`src/rtl/bcdtime_load.sv`:
```
// bcdtime_load: producer side of the bcdtime set interface.
//
// Takes a binary seconds-of-day label for the second currently elapsing,
// converts label+1 to BCD by iterative subtraction, then arms and fires `set`
// combinationally on the next tsc_1pps so the counters load on the PPS edge.
//
// Ports:
//   clk          system clock
//   rst          synchronous active-high reset
//   tsc_1pps     one-cycle pulse at each second boundary
//   tsc_1ppms    one-cycle pulse each millisecond
//   req          one-cycle load request (ignored while busy)
//   sod          seconds-of-day, valid range 0..86399
//   busy         high in any state other than idle
//   set          load strobe (same cycle as the PPS pulse)
//   set_time     BCD load value, nibbles MSB..LSB:
//                t_10h t_1h t_10m t_1m t_10s t_1s t_100ms t_10ms t_1ms
//   done         one-cycle pulse coincident with set
//   err_range    pulse the cycle after a req with sod > 86399
//   err_late     pulse in the cycle PPS arrives mid-conversion
//   err_timeout  pulse on the ms tick that exhausts the arming window
module bcdtime_load #(
  parameter int unsigned SOD_W      = 17,
  parameter int unsigned TIMEOUT_MS = 2000
) (
  input  logic             clk,
  input  logic             rst,
  input  logic             tsc_1pps,
  input  logic             tsc_1ppms,
  input  logic             req,
  input  logic [SOD_W-1:0] sod,
  output logic             busy,
  output logic             set,
  output logic [35:0]      set_time,
  output logic             done,
  output logic             err_range,
  output logic             err_late,
  output logic             err_timeout
);

  localparam int unsigned CntW = $clog2(TIMEOUT_MS + 1);
  localparam logic [SOD_W-1:0] MaxSod = SOD_W'(86399);

  typedef enum logic [2:0] {
    StIdle, StHours, StMins, StSplitH, StSplitM, StSplitS, StArmed
  } state_e;

  state_e            state_q, state_d;
  logic [SOD_W-1:0]  v_q, v_d;        // running remainder; ends as seconds
  logic [4:0]        hrs_q, hrs_d;    // hours, then units-of-hours
  logic [5:0]        mins_q, mins_d;  // minutes, then units-of-minutes
  logic [3:0]        h10_q, h10_d;
  logic [3:0]        m10_q, m10_d;
  logic [3:0]        s10_q, s10_d;
  logic [CntW-1:0]   cnt_q, cnt_d;
  logic [35:0]       set_time_q, set_time_d;
  logic              err_range_q, err_range_d;
  logic              converting;

  assign converting = (state_q == StHours) || (state_q == StMins) ||
                      (state_q == StSplitH) || (state_q == StSplitM) ||
                      (state_q == StSplitS);

  always_comb begin
    state_d     = state_q;
    v_d         = v_q;
    hrs_d       = hrs_q;
    mins_d      = mins_q;
    h10_d       = h10_q;
    m10_d       = m10_q;
    s10_d       = s10_q;
    cnt_d       = cnt_q;
    set_time_d  = set_time_q;
    err_range_d = 1'b0;
    set         = 1'b0;
    done        = 1'b0;
    err_late    = 1'b0;
    err_timeout = 1'b0;

    unique case (state_q)
      StIdle: begin
        if (req) begin
          if (sod > MaxSod) begin
            err_range_d = 1'b1;
          end else begin
            // Load the label of the second that starts at the next PPS.
            v_d     = (sod == MaxSod) ? '0 : sod + SOD_W'(1);
            hrs_d   = '0;
            mins_d  = '0;
            h10_d   = '0;
            m10_d   = '0;
            s10_d   = '0;
            state_d = StHours;
          end
        end
      end
      StHours: begin
        if (v_q >= SOD_W'(3600)) begin
          v_d   = v_q - SOD_W'(3600);
          hrs_d = hrs_q + 5'd1;
        end else begin
          state_d = StMins;
        end
      end
      StMins: begin
        if (v_q >= SOD_W'(60)) begin
          v_d    = v_q - SOD_W'(60);
          mins_d = mins_q + 6'd1;
        end else begin
          state_d = StSplitH;
        end
      end
      StSplitH: begin
        if (hrs_q >= 5'd10) begin
          hrs_d = hrs_q - 5'd10;
          h10_d = h10_q + 4'd1;
        end else begin
          state_d = StSplitM;
        end
      end
      StSplitM: begin
        if (mins_q >= 6'd10) begin
          mins_d = mins_q - 6'd10;
          m10_d  = m10_q + 4'd1;
        end else begin
          state_d = StSplitS;
        end
      end
      StSplitS: begin
        if (v_q >= SOD_W'(10)) begin
          v_d   = v_q - SOD_W'(10);
          s10_d = s10_q + 4'd1;
        end else begin
          set_time_d = {h10_q, hrs_q[3:0], m10_q, mins_q[3:0], s10_q, v_q[3:0], 12'h000};
          cnt_d      = '0;
          state_d    = StArmed;
        end
      end
      StArmed: begin
        // PPS takes priority over a coincident final ms tick.
        if (tsc_1pps) begin
          set     = 1'b1;
          done    = 1'b1;
          state_d = StIdle;
        end else if (tsc_1ppms) begin
          if (cnt_q == CntW'(TIMEOUT_MS - 1)) begin
            err_timeout = 1'b1;
            state_d     = StIdle;
          end else begin
            cnt_d = cnt_q + CntW'(1);
          end
        end
      end
      default: state_d = StIdle;
    endcase

    // A PPS during conversion means the label is stale; drop it unloaded.
    if (converting && tsc_1pps) begin
      err_late   = 1'b1;
      set_time_d = set_time_q;
      state_d    = StIdle;
    end

    // Suppress strobes while reset is being sampled.
    if (rst) begin
      set         = 1'b0;
      done        = 1'b0;
      err_late    = 1'b0;
      err_timeout = 1'b0;
    end
  end

  always_ff @(posedge clk) begin
    if (rst) begin
      state_q     <= StIdle;
      v_q         <= '0;
      hrs_q       <= '0;
      mins_q      <= '0;
      h10_q       <= '0;
      m10_q       <= '0;
      s10_q       <= '0;
      cnt_q       <= '0;
      set_time_q  <= '0;
      err_range_q <= 1'b0;
    end else begin
      state_q     <= state_d;
      v_q         <= v_d;
      hrs_q       <= hrs_d;
      mins_q      <= mins_d;
      h10_q       <= h10_d;
      m10_q       <= m10_d;
      s10_q       <= s10_d;
      cnt_q       <= cnt_d;
      set_time_q  <= set_time_d;
      err_range_q <= err_range_d;
    end
  end

  assign busy      = (state_q != StIdle);
  assign set_time  = set_time_q;
  assign err_range = err_range_q;

endmodule

```
`config.mk`:
```
export PLATFORM = asap7
export DESIGN_NAME = bcdtime_load
export DESIGN_NICKNAME = d
export VERILOG_FILES = /design/src/rtl/bcdtime_load.sv
export SDC_FILE = /design/constraint.sdc
export NUM_CORES = 1
export LEC_CHECK = 0
export BUFFER_PORTS_ARGS = -buffer_cell BUFx2_ASAP7_75t_R
export CAP_MARGIN = 20
export CORE_ASPECT_RATIO = 0.5
export CORE_MARGIN = 1
export CORE_UTILIZATION = 50
export CORNER = TC
export DETAILED_ROUTE_END_ITERATION = 7
export GPL_ROUTABILITY_DRIVEN = 0
export PLACE_DENSITY = 0.74
export SKIP_CTS_REPAIR_TIMING = 1
export SLEW_MARGIN = 10
export SYNTH_ARGS = -nofsm -noshare
export SYNTH_HDL_FRONTEND = slang
export SYNTH_SLANG_ARGS = --single-unit
```
`constraint.sdc`:
```
# times in ps, capacitances in fF
create_clock -name clk -period 310 [get_ports clk]
set_input_delay 15.5 -clock clk [delete_from_list [all_inputs] [get_ports clk]]
set_output_delay 15.5 -clock clk [all_outputs]
set_load 2 [all_outputs]
```
==> out/results.txt, run 1 <==
run status -> complete, no violations
vias per cell -> 8.157
area delta synth->final -> 14.42%
total track usage -> 10.01%
final worst-path cycle share -> 98.56%
cell area after layout -> 98.71 um^2
grt M2 use -> 25.02%
drc violations -> 0
M3 WL -> 878 um
vias -> 7129
Max clock buf depth -> 2
Num CTS Buffers -> 9
Skew-Pair Late Insertion Delay -> 68 ps
combinational group share of total power -> 62.8%
endpoints failing hold -> 0
final net count -> 823
clock root cell -> BUFx4
crit-path max FO -> 5
M4 wire length -> 213 um
first-pass GRT wire length -> 3026 um
pwr dens -> 17540 nW/um^2
htree depth -> 3
area occupied by multi-input gates -> 54.44 um^2
WP data arrival -> 360 ps
critical path class -> flip-flop to flip-flop
synth warn -> 1
post-route ant nets -> 0
row cnt -> 34
placed cells -> 850
static leakage -> 97.81 nW
Clock power frac -> 13.2%
clk_skew -> 5.798 ps
I/O pins -> 64
Starting Density -> 50.74%
Die ar. -> 232.3 um^2
Detailed Routing Iterations Pass 1 -> 3
die width -> 20.58 um
Mean Syn Cell Area -> 0.1236 um^2
Seq. cell area -> 23.05 um^2
Max Freq -> 3273 MHz
area post-placement -> 94.97 um^2
Sw Pwr -> 708.7 uW
Hold Crit Class -> input pin to flip-flop
register area share after synthesis -> 26.70%
Slew HR -> 69.43%
critical path required time -> 365 ps
total grt overflow -> 0
Yosys reg bits -> 79
ys async rst share -> 0%
diode count -> 0
Port Buffers -> 51
CTS Sinks -> 79
filler cell count -> 866
crit path capture type -> flip-flop
crit start category -> flip-flop
worst hold stages -> 3
vias in the first global route -> 6144
Synth cell types -> 48
synthesized instance count -> 698
Sw Share -> 40.94%
wl on M2 -> 794 um
RSZ-0062 raised after global routing -> true
Max Slew Vio Count -> 0
final wirelength -> 1920 um
share of post-route cells with drive strength above 1 -> 43.30%
M3 Track Usage GR -> 19.45%
post-DR wirelength/cell -> 2.197 um
initial DRC count -> 183
M4 GRT Util -> 2.144%
setup ws final -> 4.478 ps
Sequential Power Share -> 24.1%
min cycle time layout -> 305.5 ps
Max-Cap Viols -> 0
pin count of the biggest net entering global routing -> 44
Int Power -> 1.022 mW
Reg clk slew, reported paths -> 30 ps
Synth Flop Type -> DFFHQNx1
most utilized layer in the global route result -> M2
worst slew pin tran -> 97.84 ps
Worst Reg2Reg Path Length in Cells -> 7
CTS tree -> built
Peak supply drop -> 5.901 mV
Non-Filler Instances -> 874
TNS Setup -> 0 ps
Final HPWL DP -> 1472 um
Core ar. -> 170.0 um^2
mapped cell area -> 86.27 um^2
dpl ws -> -1.685 ps
Die Span Y -> 11.29 um
setup violators final -> 0
cell usage after synthesis, drive strengths merged, types with 11 or more instances:
cell type | count | area share, %
OAI21 | 14 | 1.9
XNOR2 | 24 | 4.5
AO221 | 17 | 2.9
OR4 | 14 | 1.7
OA21 | 28 | 3.3
XOR2 | 12 | 2.2
AND3 | 35 | 3.8
AND5 | 11 | 2.3
OR2 | 14 | 1.5
AO21 | 71 | 7.2
NAND2 | 31 | 3.1
OR3 | 28 | 2.8
AND2 | 31 | 3.2
INV | 77 | 3.9
AOI211 | 15 | 3.0
DFFHQN | 79 | 27
BUF | 61 | 6.3
AOI21 | 16 | 2.2
AND4 | 21 | 2.6
NOR2 | 12 | 1.2
OA211 | 51 | 6.9
critical path: stages (launching register included):
cell	delay [ps]
DFFHQNx1	59
AND4x2	47
AND3x2	36
BUFx3	24
AO21x1	25
OA21x2	31
AND5x1	43
AO31x2	25
cell type report:
class	instances	share of cell area, %
tie cells	12	0.5318
inverters	77	3.471
flip-flops and latches	79	23.35
well taps	68	2.009
clock inverters	6	1.521
repair buffers	142	12.58
multi-input cells	480	55.16
clock buffers	10	1.374
cells in the final DEF, fill, tap and decap left out, drive strengths merged, types with 8 or more instances in the layout:
cell type and n:
BUF 152, DFFHQN 79, INV 79, AO21 71, OA211 51, AND3 35
AND2 31, NAND2 31, OA21 28, OR3 28, XNOR2 24, AND4 21
AO221 17, AOI21 16, AOI211 15, OR4 14, OAI21 14, OR2 14
NOR2 12, XOR2 12, TIELO 12, AND5 11, AO32 8
kinds of logic after synthesis:
logic type             synth area share, %
AND/OR/NAND/NOR                      23.64
other                              0.05070
buffers and inverters                10.22
XOR/XNOR                             6.693
AO/OA/AOI/OAI                        32.69
flip-flops                           26.70
metrics by stage:
stage	hold WS, ps	power [mW]	utilization [%]
finish	3.693	1.731	58.05
global route	4.430	1.779	58.05
CTS	-15.74	1.702	57.54
detailed placement	59.46	1.482	55.86
global placement	59.00	1.477	55.86
floorplan	26.18	1.302	-
power groups by stage:
| stage | logic (mW) | clock network (mW) | registers, mW |
|---|---|---|---|
| after CTS | 1.05 | 0.230 | 0.418 |
| after detailed placement | 1.05 | 0 | 0.431 |
| after global placement | 1.05 | 0 | 0.431 |
| final | 1.09 | 0.228 | 0.416 |
| after global routing | 1.12 | 0.238 | 0.419 |
| after floorplan | 0.882 | 0 | 0.419 |
routing by layer:
layer  part of all wire [%]  vias to the layer above
M1                        -                     2712
M2                       41                     3868
M3                       46                      505
M4                       11                       44
M5                      1.7                        0
M6                        0                        0
M7                        0                        -
sequential cells by signal, indices dropped and copies added, names as in the netlist:
register	cells
cnt_q	11
m10_q	4
h10_q	4
err_range	1
hrs_q	5
v_q	17
set_time	24
state_q	3
s10_q	4
mins_q	6
worst paths after layout:
| kind | start | slack, ps | endpoint |
|---|---|---|---|
| setup reg to reg | v_q[10] | 4 | state_q[1] |
| hold / removal | rst | 4 | mins_q[3] |
| hold reg to reg | m10_q[3] | 68 | m10_q[3] |
| setup / recovery | v_q[10] | 4 | state_q[1] |
No activity file was read; power rests on OpenSTA's default activity.
==> inputs of run 2 (changes only) <==
--- a/config.mk
+++ b/config.mk
@@ -5,6 +5,7 @@
 export SDC_FILE = /design/constraint.sdc
 export NUM_CORES = 1
 export LEC_CHECK = 0
+export ABC_AREA = 1
 export BUFFER_PORTS_ARGS = -buffer_cell BUFx2_ASAP7_75t_R
 export CAP_MARGIN = 20
 export CORE_ASPECT_RATIO = 0.5
@@ -13,7 +14,7 @@
 export CORNER = TC
 export DETAILED_ROUTE_END_ITERATION = 7
 export GPL_ROUTABILITY_DRIVEN = 0
-export PLACE_DENSITY = 0.74
+export PLACE_DENSITY = 0.73
 export SKIP_CTS_REPAIR_TIMING = 1
 export SLEW_MARGIN = 10
 export SYNTH_ARGS = -nofsm -noshare
==> out/results.txt, run 2 <==
ys async rst share -> 0% (unchanged)
Die ar. -> 254.3 um^2 (+9.5%)
Max-Cap Viols -> 0 (unchanged)
Reg clk slew, reported paths -> 28 ps (-2 ps)
CTS tree -> built
worst slew pin tran -> 116.6 ps (+18.78 ps)
setup violators final -> 0 (unchanged)
Synth cell types -> 35 (-27%)
post-synth top area share -> 24.05% (-2.7 points)
area leader, netlist -> DFFHQNx1
synth cell count leaders -> INVx1, AOI21x1, NAND2x1
Non-Filler Instances -> 1047 (+20%)
synthesized instance count -> 842 (+21%)
flop-to-flop setup slack -> 2 ps (-2 ps)
total grt overflow -> 0 (unchanged)
WP data arrival -> 374 ps (+13 ps)
min cycle time layout -> 308.0 ps (+2.487 ps)
final net count -> 994 (+21%)
Final HPWL DP -> 1526 um (+3.7%)
drc violations -> 0 (unchanged)
Max Slew Vio Count -> 0 (unchanged)
setup ws final -> 1.990 ps (-2.487 ps)
Clock power frac -> 11.8% (-1.4 points)
most common cell after layout, fill and taps aside -> INVx1
first-pass GRT wire length -> 3154 um (+4.2%)
Sw Pwr -> 927.1 uW (+31%)
I/O pins -> 64 (unchanged)
RR Endpoint -> cnt_q[6]
clock root cell -> BUFx4
Core ar. -> 184.7 um^2 (+8.6%)
vias -> 7434 (+4.3%)
Critical R2R Launch -> state_q[1]
crit start category -> flip-flop
Slew HR -> 63.56% (-5.9 points)
Max clock buf depth -> 2 (unchanged)
Sequential Power Share -> 20.9% (-3.2 points)
share of post-route cells with drive strength above 1 -> 32.34% (-11 points)
run status -> complete, no violations
Hold Startpoint -> sod[13]
Starting Density -> 51.86% (+1.1 points)
Int Power -> 960.2 uW (-6.1%)
post-layout util -> 60.73% (+2.7 points)
Peak supply drop -> 7.117 mV (+21%)
mapped cell area -> 95.81 um^2 (+11%)
Port Buffers -> 51 (unchanged)
Max Freq -> 3247 MHz (-0.81%)
number of flip-flops in the largest register -> 24 (unchanged)
combinational group share of total power -> 67.3% (+4.5 points)
Sw Share -> 49.12% (+8.2 points)
diode count -> 0 (unchanged)
critical path required time -> 376 ps (+11 ps)
vias per cell -> 7.100 (-13%)
final worst-path cycle share -> 99.36% (+0.80 points)
count leader, synth -> INVx1
Yosys reg bits -> 79 (unchanged)
Mean Syn Cell Area -> 0.1138 um^2 (-7.9%)
initial DRC count -> 124 (-32%)
pwr dens -> 16820 nW/um^2 (-4.1%)
worst hold stages -> 5 (+2)
Synth Flop Type -> DFFHQNx1
final wirelength -> 1931 um (+0.57%)
htree depth -> 3 (unchanged)
Detailed Routing Iterations Pass 1 -> 6 (+3)
placed cells -> 1002 (+18%)
post-DR wirelength/cell -> 1.844 um (-16%)
crit-path max FO -> 6 (+1)
static leakage -> 105.4 nW (+7.8%)
post-route ant nets -> 0 (unchanged)
critical path class -> flip-flop to flip-flop
register area share after synthesis -> 24.05% (-2.7 points)
Skew-Pair Late Insertion Delay -> 66 ps (about the same)
Die Span Y -> 11.79 um (+4.4%)
RSZ-0062 raised after global routing -> true
CTS Sinks -> 79 (unchanged)
Worst Reg2Reg Path Length in Cells -> 8 (+1)
synth top area cells -> DFFHQNx1, AOI21x1, NAND2x1
endpoints failing hold -> 0 (unchanged)
total track usage -> 9.448% (-0.56 points)
row cnt -> 35 (+2.9%)
crit path capture type -> flip-flop
Num CTS Buffers -> 9 (unchanged)
synth warn -> 1 (unchanged)
pin count of the biggest net entering global routing -> 40 (-9.1%)
die width -> 21.58 um (+4.9%)
Hold Crit Class -> input pin to flip-flop
commonest non-fill, non-tap cells in the layout -> INVx1, AOI21x1, NAND2x1
vias in the first global route -> 6910 (+12%)
area delta synth->final -> 17.09%
Hold EP -> v_q[13]
clk_skew -> 4.627 ps (-1.171 ps)
TNS Setup -> 0 ps (unchanged)
dpl ws -> -2.019 ps (-0.3334 ps)
[run 2: changes by cell type after synthesis, sizes merged, moves of 37 or more]
cell,delta
AOI21,+80
INV,+50
NAND2,+72
NAND3,+37
NOR2,+56
OA211,-51
OAI21,+43
[run 2: worst max-delay path by stage]
stage               start  slack, ps     endpoint
4_1_cts        state_q[0]        -10  err_timeout
2_1_floorplan      v_q[4]        -21      v_q[11]
3_5_place_dp       v_q[9]         -2   state_q[0]
5_1_grt            v_q[5]         -8       v_q[8]
3_3_place_gp   state_q[1]          2      v_q[14]
6_report       state_q[1]          2     cnt_q[6]
[run 2: critical path, cell delays in order, from the launching register on]
cell	delay, ps
DFFHQNx1	75
INVx2	22
OR3x2	45
OR4x1	56
BUFx3	30
NAND2x2	16
INVx2	20
AND2x2	24
OA21x2	16
[run 2: logic make-up (layout without fill, tap and decap cells)]
kind of cell	after synthesis	in the layout	share of synthesized area (%)
and+or+nand+nor	307	307	33.04
AOI/OAI and AO/OA	257	257	29.43
buffers and inverters	178	302	10.09
DFF	79	79	24.05
xor gates and xnor gates	20	20	3.348
other	1	12	0.04566
[run 2: final cells by class]
| class | count | area [um^2] |
|---|---|---|
| timing repair buffer | 159 | 13.89 |
| inverter | 127 | 5.876 |
| tie | 12 | 0.5249 |
| clock buffer | 12 | 1.589 |
| multi-input combinational | 584 | 64.56 |
| tap | 70 | 2.041 |
| fill | 991 | 72.55 |
| sequential | 79 | 23.09 |
| clock inverter | 4 | 0.5978 |
[run 2: metal layers]
layer	track usage, %	vias to the layer above	wire length, um
M4	2.381	60	160
M1	-	2988	-
M5	1.490	0	43
M7	0	-	0
M6	0	0	0
M3	19.68	325	966
M2	22.12	4061	761
[run 2: per-stage QoR]
| stage | power (mW) | instance area [um^2] | hold slack (ps) |
|---|---|---|---|
| 2_1_floorplan | 1.321 | 97.72 | 18.06 |
| 3_3_place_gp | 1.579 | 106.7 | 39.22 |
| 3_5_place_dp | 1.589 | 106.7 | 39.29 |
| 4_1_cts | 1.805 | 108.8 | -35.62 |
| 5_1_grt | 1.954 | 112.2 | 0.1274 |
| 6_report | 1.887 | 112.2 | 0.04816 |
[run 2: power groups by stage]
stage	logic, mW	registers, mW	clock network, mW
2_1_floorplan	0.918	0.402	0
3_3_place_gp	1.17	0.406	0
3_5_place_dp	1.18	0.407	0
4_1_cts	1.19	0.393	0.226
5_1_grt	1.32	0.396	0.235
6_report	1.27	0.394	0.223
==> inputs of run 3 (changes only) <==
--- a/config.mk
+++ b/config.mk
@@ -5,8 +5,7 @@
 export SDC_FILE = /design/constraint.sdc
 export NUM_CORES = 1
 export LEC_CHECK = 0
-export ABC_AREA = 1
-export BUFFER_PORTS_ARGS = -buffer_cell BUFx2_ASAP7_75t_R
+export BUFFER_PORTS_ARGS = -buffer_cell BUFx4_ASAP7_75t_R
 export CAP_MARGIN = 20
 export CORE_ASPECT_RATIO = 0.5
 export CORE_MARGIN = 1
@@ -14,7 +13,7 @@
 export CORNER = TC
 export DETAILED_ROUTE_END_ITERATION = 7
 export GPL_ROUTABILITY_DRIVEN = 0
-export PLACE_DENSITY = 0.73
+export PLACE_DENSITY = 0.74
 export SKIP_CTS_REPAIR_TIMING = 1
 export SLEW_MARGIN = 10
 export SYNTH_ARGS = -nofsm -noshare
==> constraint.sdc (replaced) <==
# times in ps, capacitances in fF
create_clock -name clk -period 310 [get_ports clk]
set_input_delay 31 -clock clk [delete_from_list [all_inputs] [get_ports clk]]
set_output_delay 31 -clock clk [all_outputs]
set_load 2 [all_outputs]
==> out/results.txt, run 3 (synthesis results as in run 1) <==
Final HPWL DP -> 1514 um (-0.83%)
placed cells -> 865 (-14%)
pin count of the biggest net entering global routing -> 44 (+10%)
Max Freq -> 3250 MHz (+0.11%)
vias in the first global route -> 6182 (-11%)
die width -> 20.58 um (-4.6%)
final net count -> 849 (-15%)
number of flip-flops in the largest register -> 24 (unchanged)
cell area after layout -> 102.9 um^2 (-8.3%)
post-route ant nets -> 0 (unchanged)
crit path capture type -> output pin
post-layout power -> 1.810 mW (-4.1%)
setup ws final -> 2.343 ps (+0.3522 ps)
area delta synth->final -> 19.30%
clock root cell -> BUFx4
Peak supply drop -> 6.316 mV (-11%)
static leakage -> 107.6 nW (+2.0%)
initial DRC count -> 197 (+59%)
pwr dens -> 17590 nW/um^2 (+4.5%)
CTS Sinks -> 79 (unchanged)
Reg clk slew, reported paths -> 29 ps (about the same)
diode count -> 0 (unchanged)
endpoints failing hold -> 0 (unchanged)
Detailed Routing Iterations Pass 1 -> 4 (-2)
area post-placement -> 97.83 um^2 (-8.3%)
total track usage -> 10.26% (+0.81 points)
WP data arrival -> 277 ps (-97 ps)
crit start category -> flip-flop
first-pass GRT wire length -> 3070 um (-2.7%)
Core ar. -> 170.0 um^2 (-8.0%)
run status -> complete, no violations
Max Slew Vio Count -> 0 (unchanged)
final wirelength -> 1978 um (+2.4%)
drc violations -> 0 (unchanged)
critical path class -> flip-flop to output pin
dpl ws -> -1.660 ps (+0.3592 ps)
I/O pins -> 64 (unchanged)
final worst-path cycle share -> 99.24% (-0.11 points)
CTS tree -> built
RSZ-0062 raised after global routing -> true
commonest non-fill, non-tap cells in the layout -> BUFx3, DFFHQNx1, INVx1
most common cell after layout, fill and taps aside -> BUFx3
Slew HR -> 67.51% (+3.9 points)
Num CTS Buffers -> 9 (unchanged)
post-layout util -> 60.53% (-0.20 points)
Non-Filler Instances -> 900 (-14%)
vias -> 7203 (-3.1%)
share of post-route cells with drive strength above 1 -> 45.55% (+13 points)
htree depth -> 3 (unchanged)
Max clock buf depth -> 2 (unchanged)
Port Buffers -> 51 (unchanged)
critical path required time -> 279 ps (-97 ps)
Starting Density -> 50.74% (-1.1 points)
Die ar. -> 232.3 um^2 (-8.7%)
Max-Cap Viols -> 0 (unchanged)
total grt overflow -> 0 (unchanged)
Skew-Pair Late Insertion Delay -> 66 ps (about the same)
flop-to-flop setup slack -> 3 ps (about the same)
min cycle time layout -> 307.7 ps (-0.3522 ps)
vias per cell -> 8.003 (+13%)
setup violators final -> 0 (unchanged)
clk_skew -> 5.357 ps (+0.7301 ps)
worst slew pin tran -> 104.0 ps (-12.64 ps)
Die Span Y -> 11.29 um (-4.2%)
row cnt -> 34 (-2.9%)
crit-path max FO -> 6 (unchanged)
Hold Crit Class -> input pin to flip-flop
post-DR wirelength/cell -> 2.198 um (+19%)
==> run 3: cell types whose count changed in the layout (fill, tap and decap cells not counted), moves of 36 or more <==
cell	delta
NAND2x1	-60
BUFx4	+49
NOR2x1	-46
OAI21x1	-43
INVx1	-36
OA211x2	+51
AOI21x1	-80
BUFx2	-57
==> run 3: worst paths after layout <==
kind / startpoint / to / cells past startpoint
setup / recovery: state_q[1] / err_late / 6
hold / removal: sod[16] / err_range / 3
setup reg to reg: state_q[2] / v_q[16] / 9
hold reg to reg: m10_q[3] / m10_q[3] / 2
==> run 3: metal layers <==
layer,part of all wire (%),vias up,wire length [um],global-route usage (%)
M7,0,-,0,0
M6,0,0,0,0
M5,2.1,0,41,1.989
M4,13,58,255,2.809
M3,46,596,913,19.65
M2,39,3786,768,25.26
M1,-,2763,-,-
==> run 3: report_power, final <==
group / switching [mW] / internal (mW) / total [mW]
clock: 0.123 / 0.108 / 0.231
sequential: 0.0423 / 0.376 / 0.418
combinational: 0.555 / 0.605 / 1.16
total: 0.720 / 1.09 / 1.81
==> run 3: layout make-up <==
cell class	count	area, um^2
fillers	857	67.11
multi-input cells	480	54.86
flip-flops and latches	79	23.08
repair buffers	168	16.52
inverters	77	3.455
well taps	68	1.983
clock buffers	11	1.560
clock inverters	5	0.9331
tie cells	12	0.5249
==> run 3: per-stage QoR <==
step           hold WS (ps)  TNS [ps]
2_1_floorplan         41.68    -55.26
3_3_place_gp          66.32         0
3_5_place_dp          67.06    -4.578
4_1_cts               7.842    -68.51
5_1_grt               7.124    -17.89
6_report              8.825         0
==> run 3: worst max-delay path: stages (launching register included) <==
cell,delay (ps)
DFFHQNx2,80
BUFx3,29
AND3x4,26
INVx4,11
BUFx6f,18
AND3x1,26
BUFx4f,20
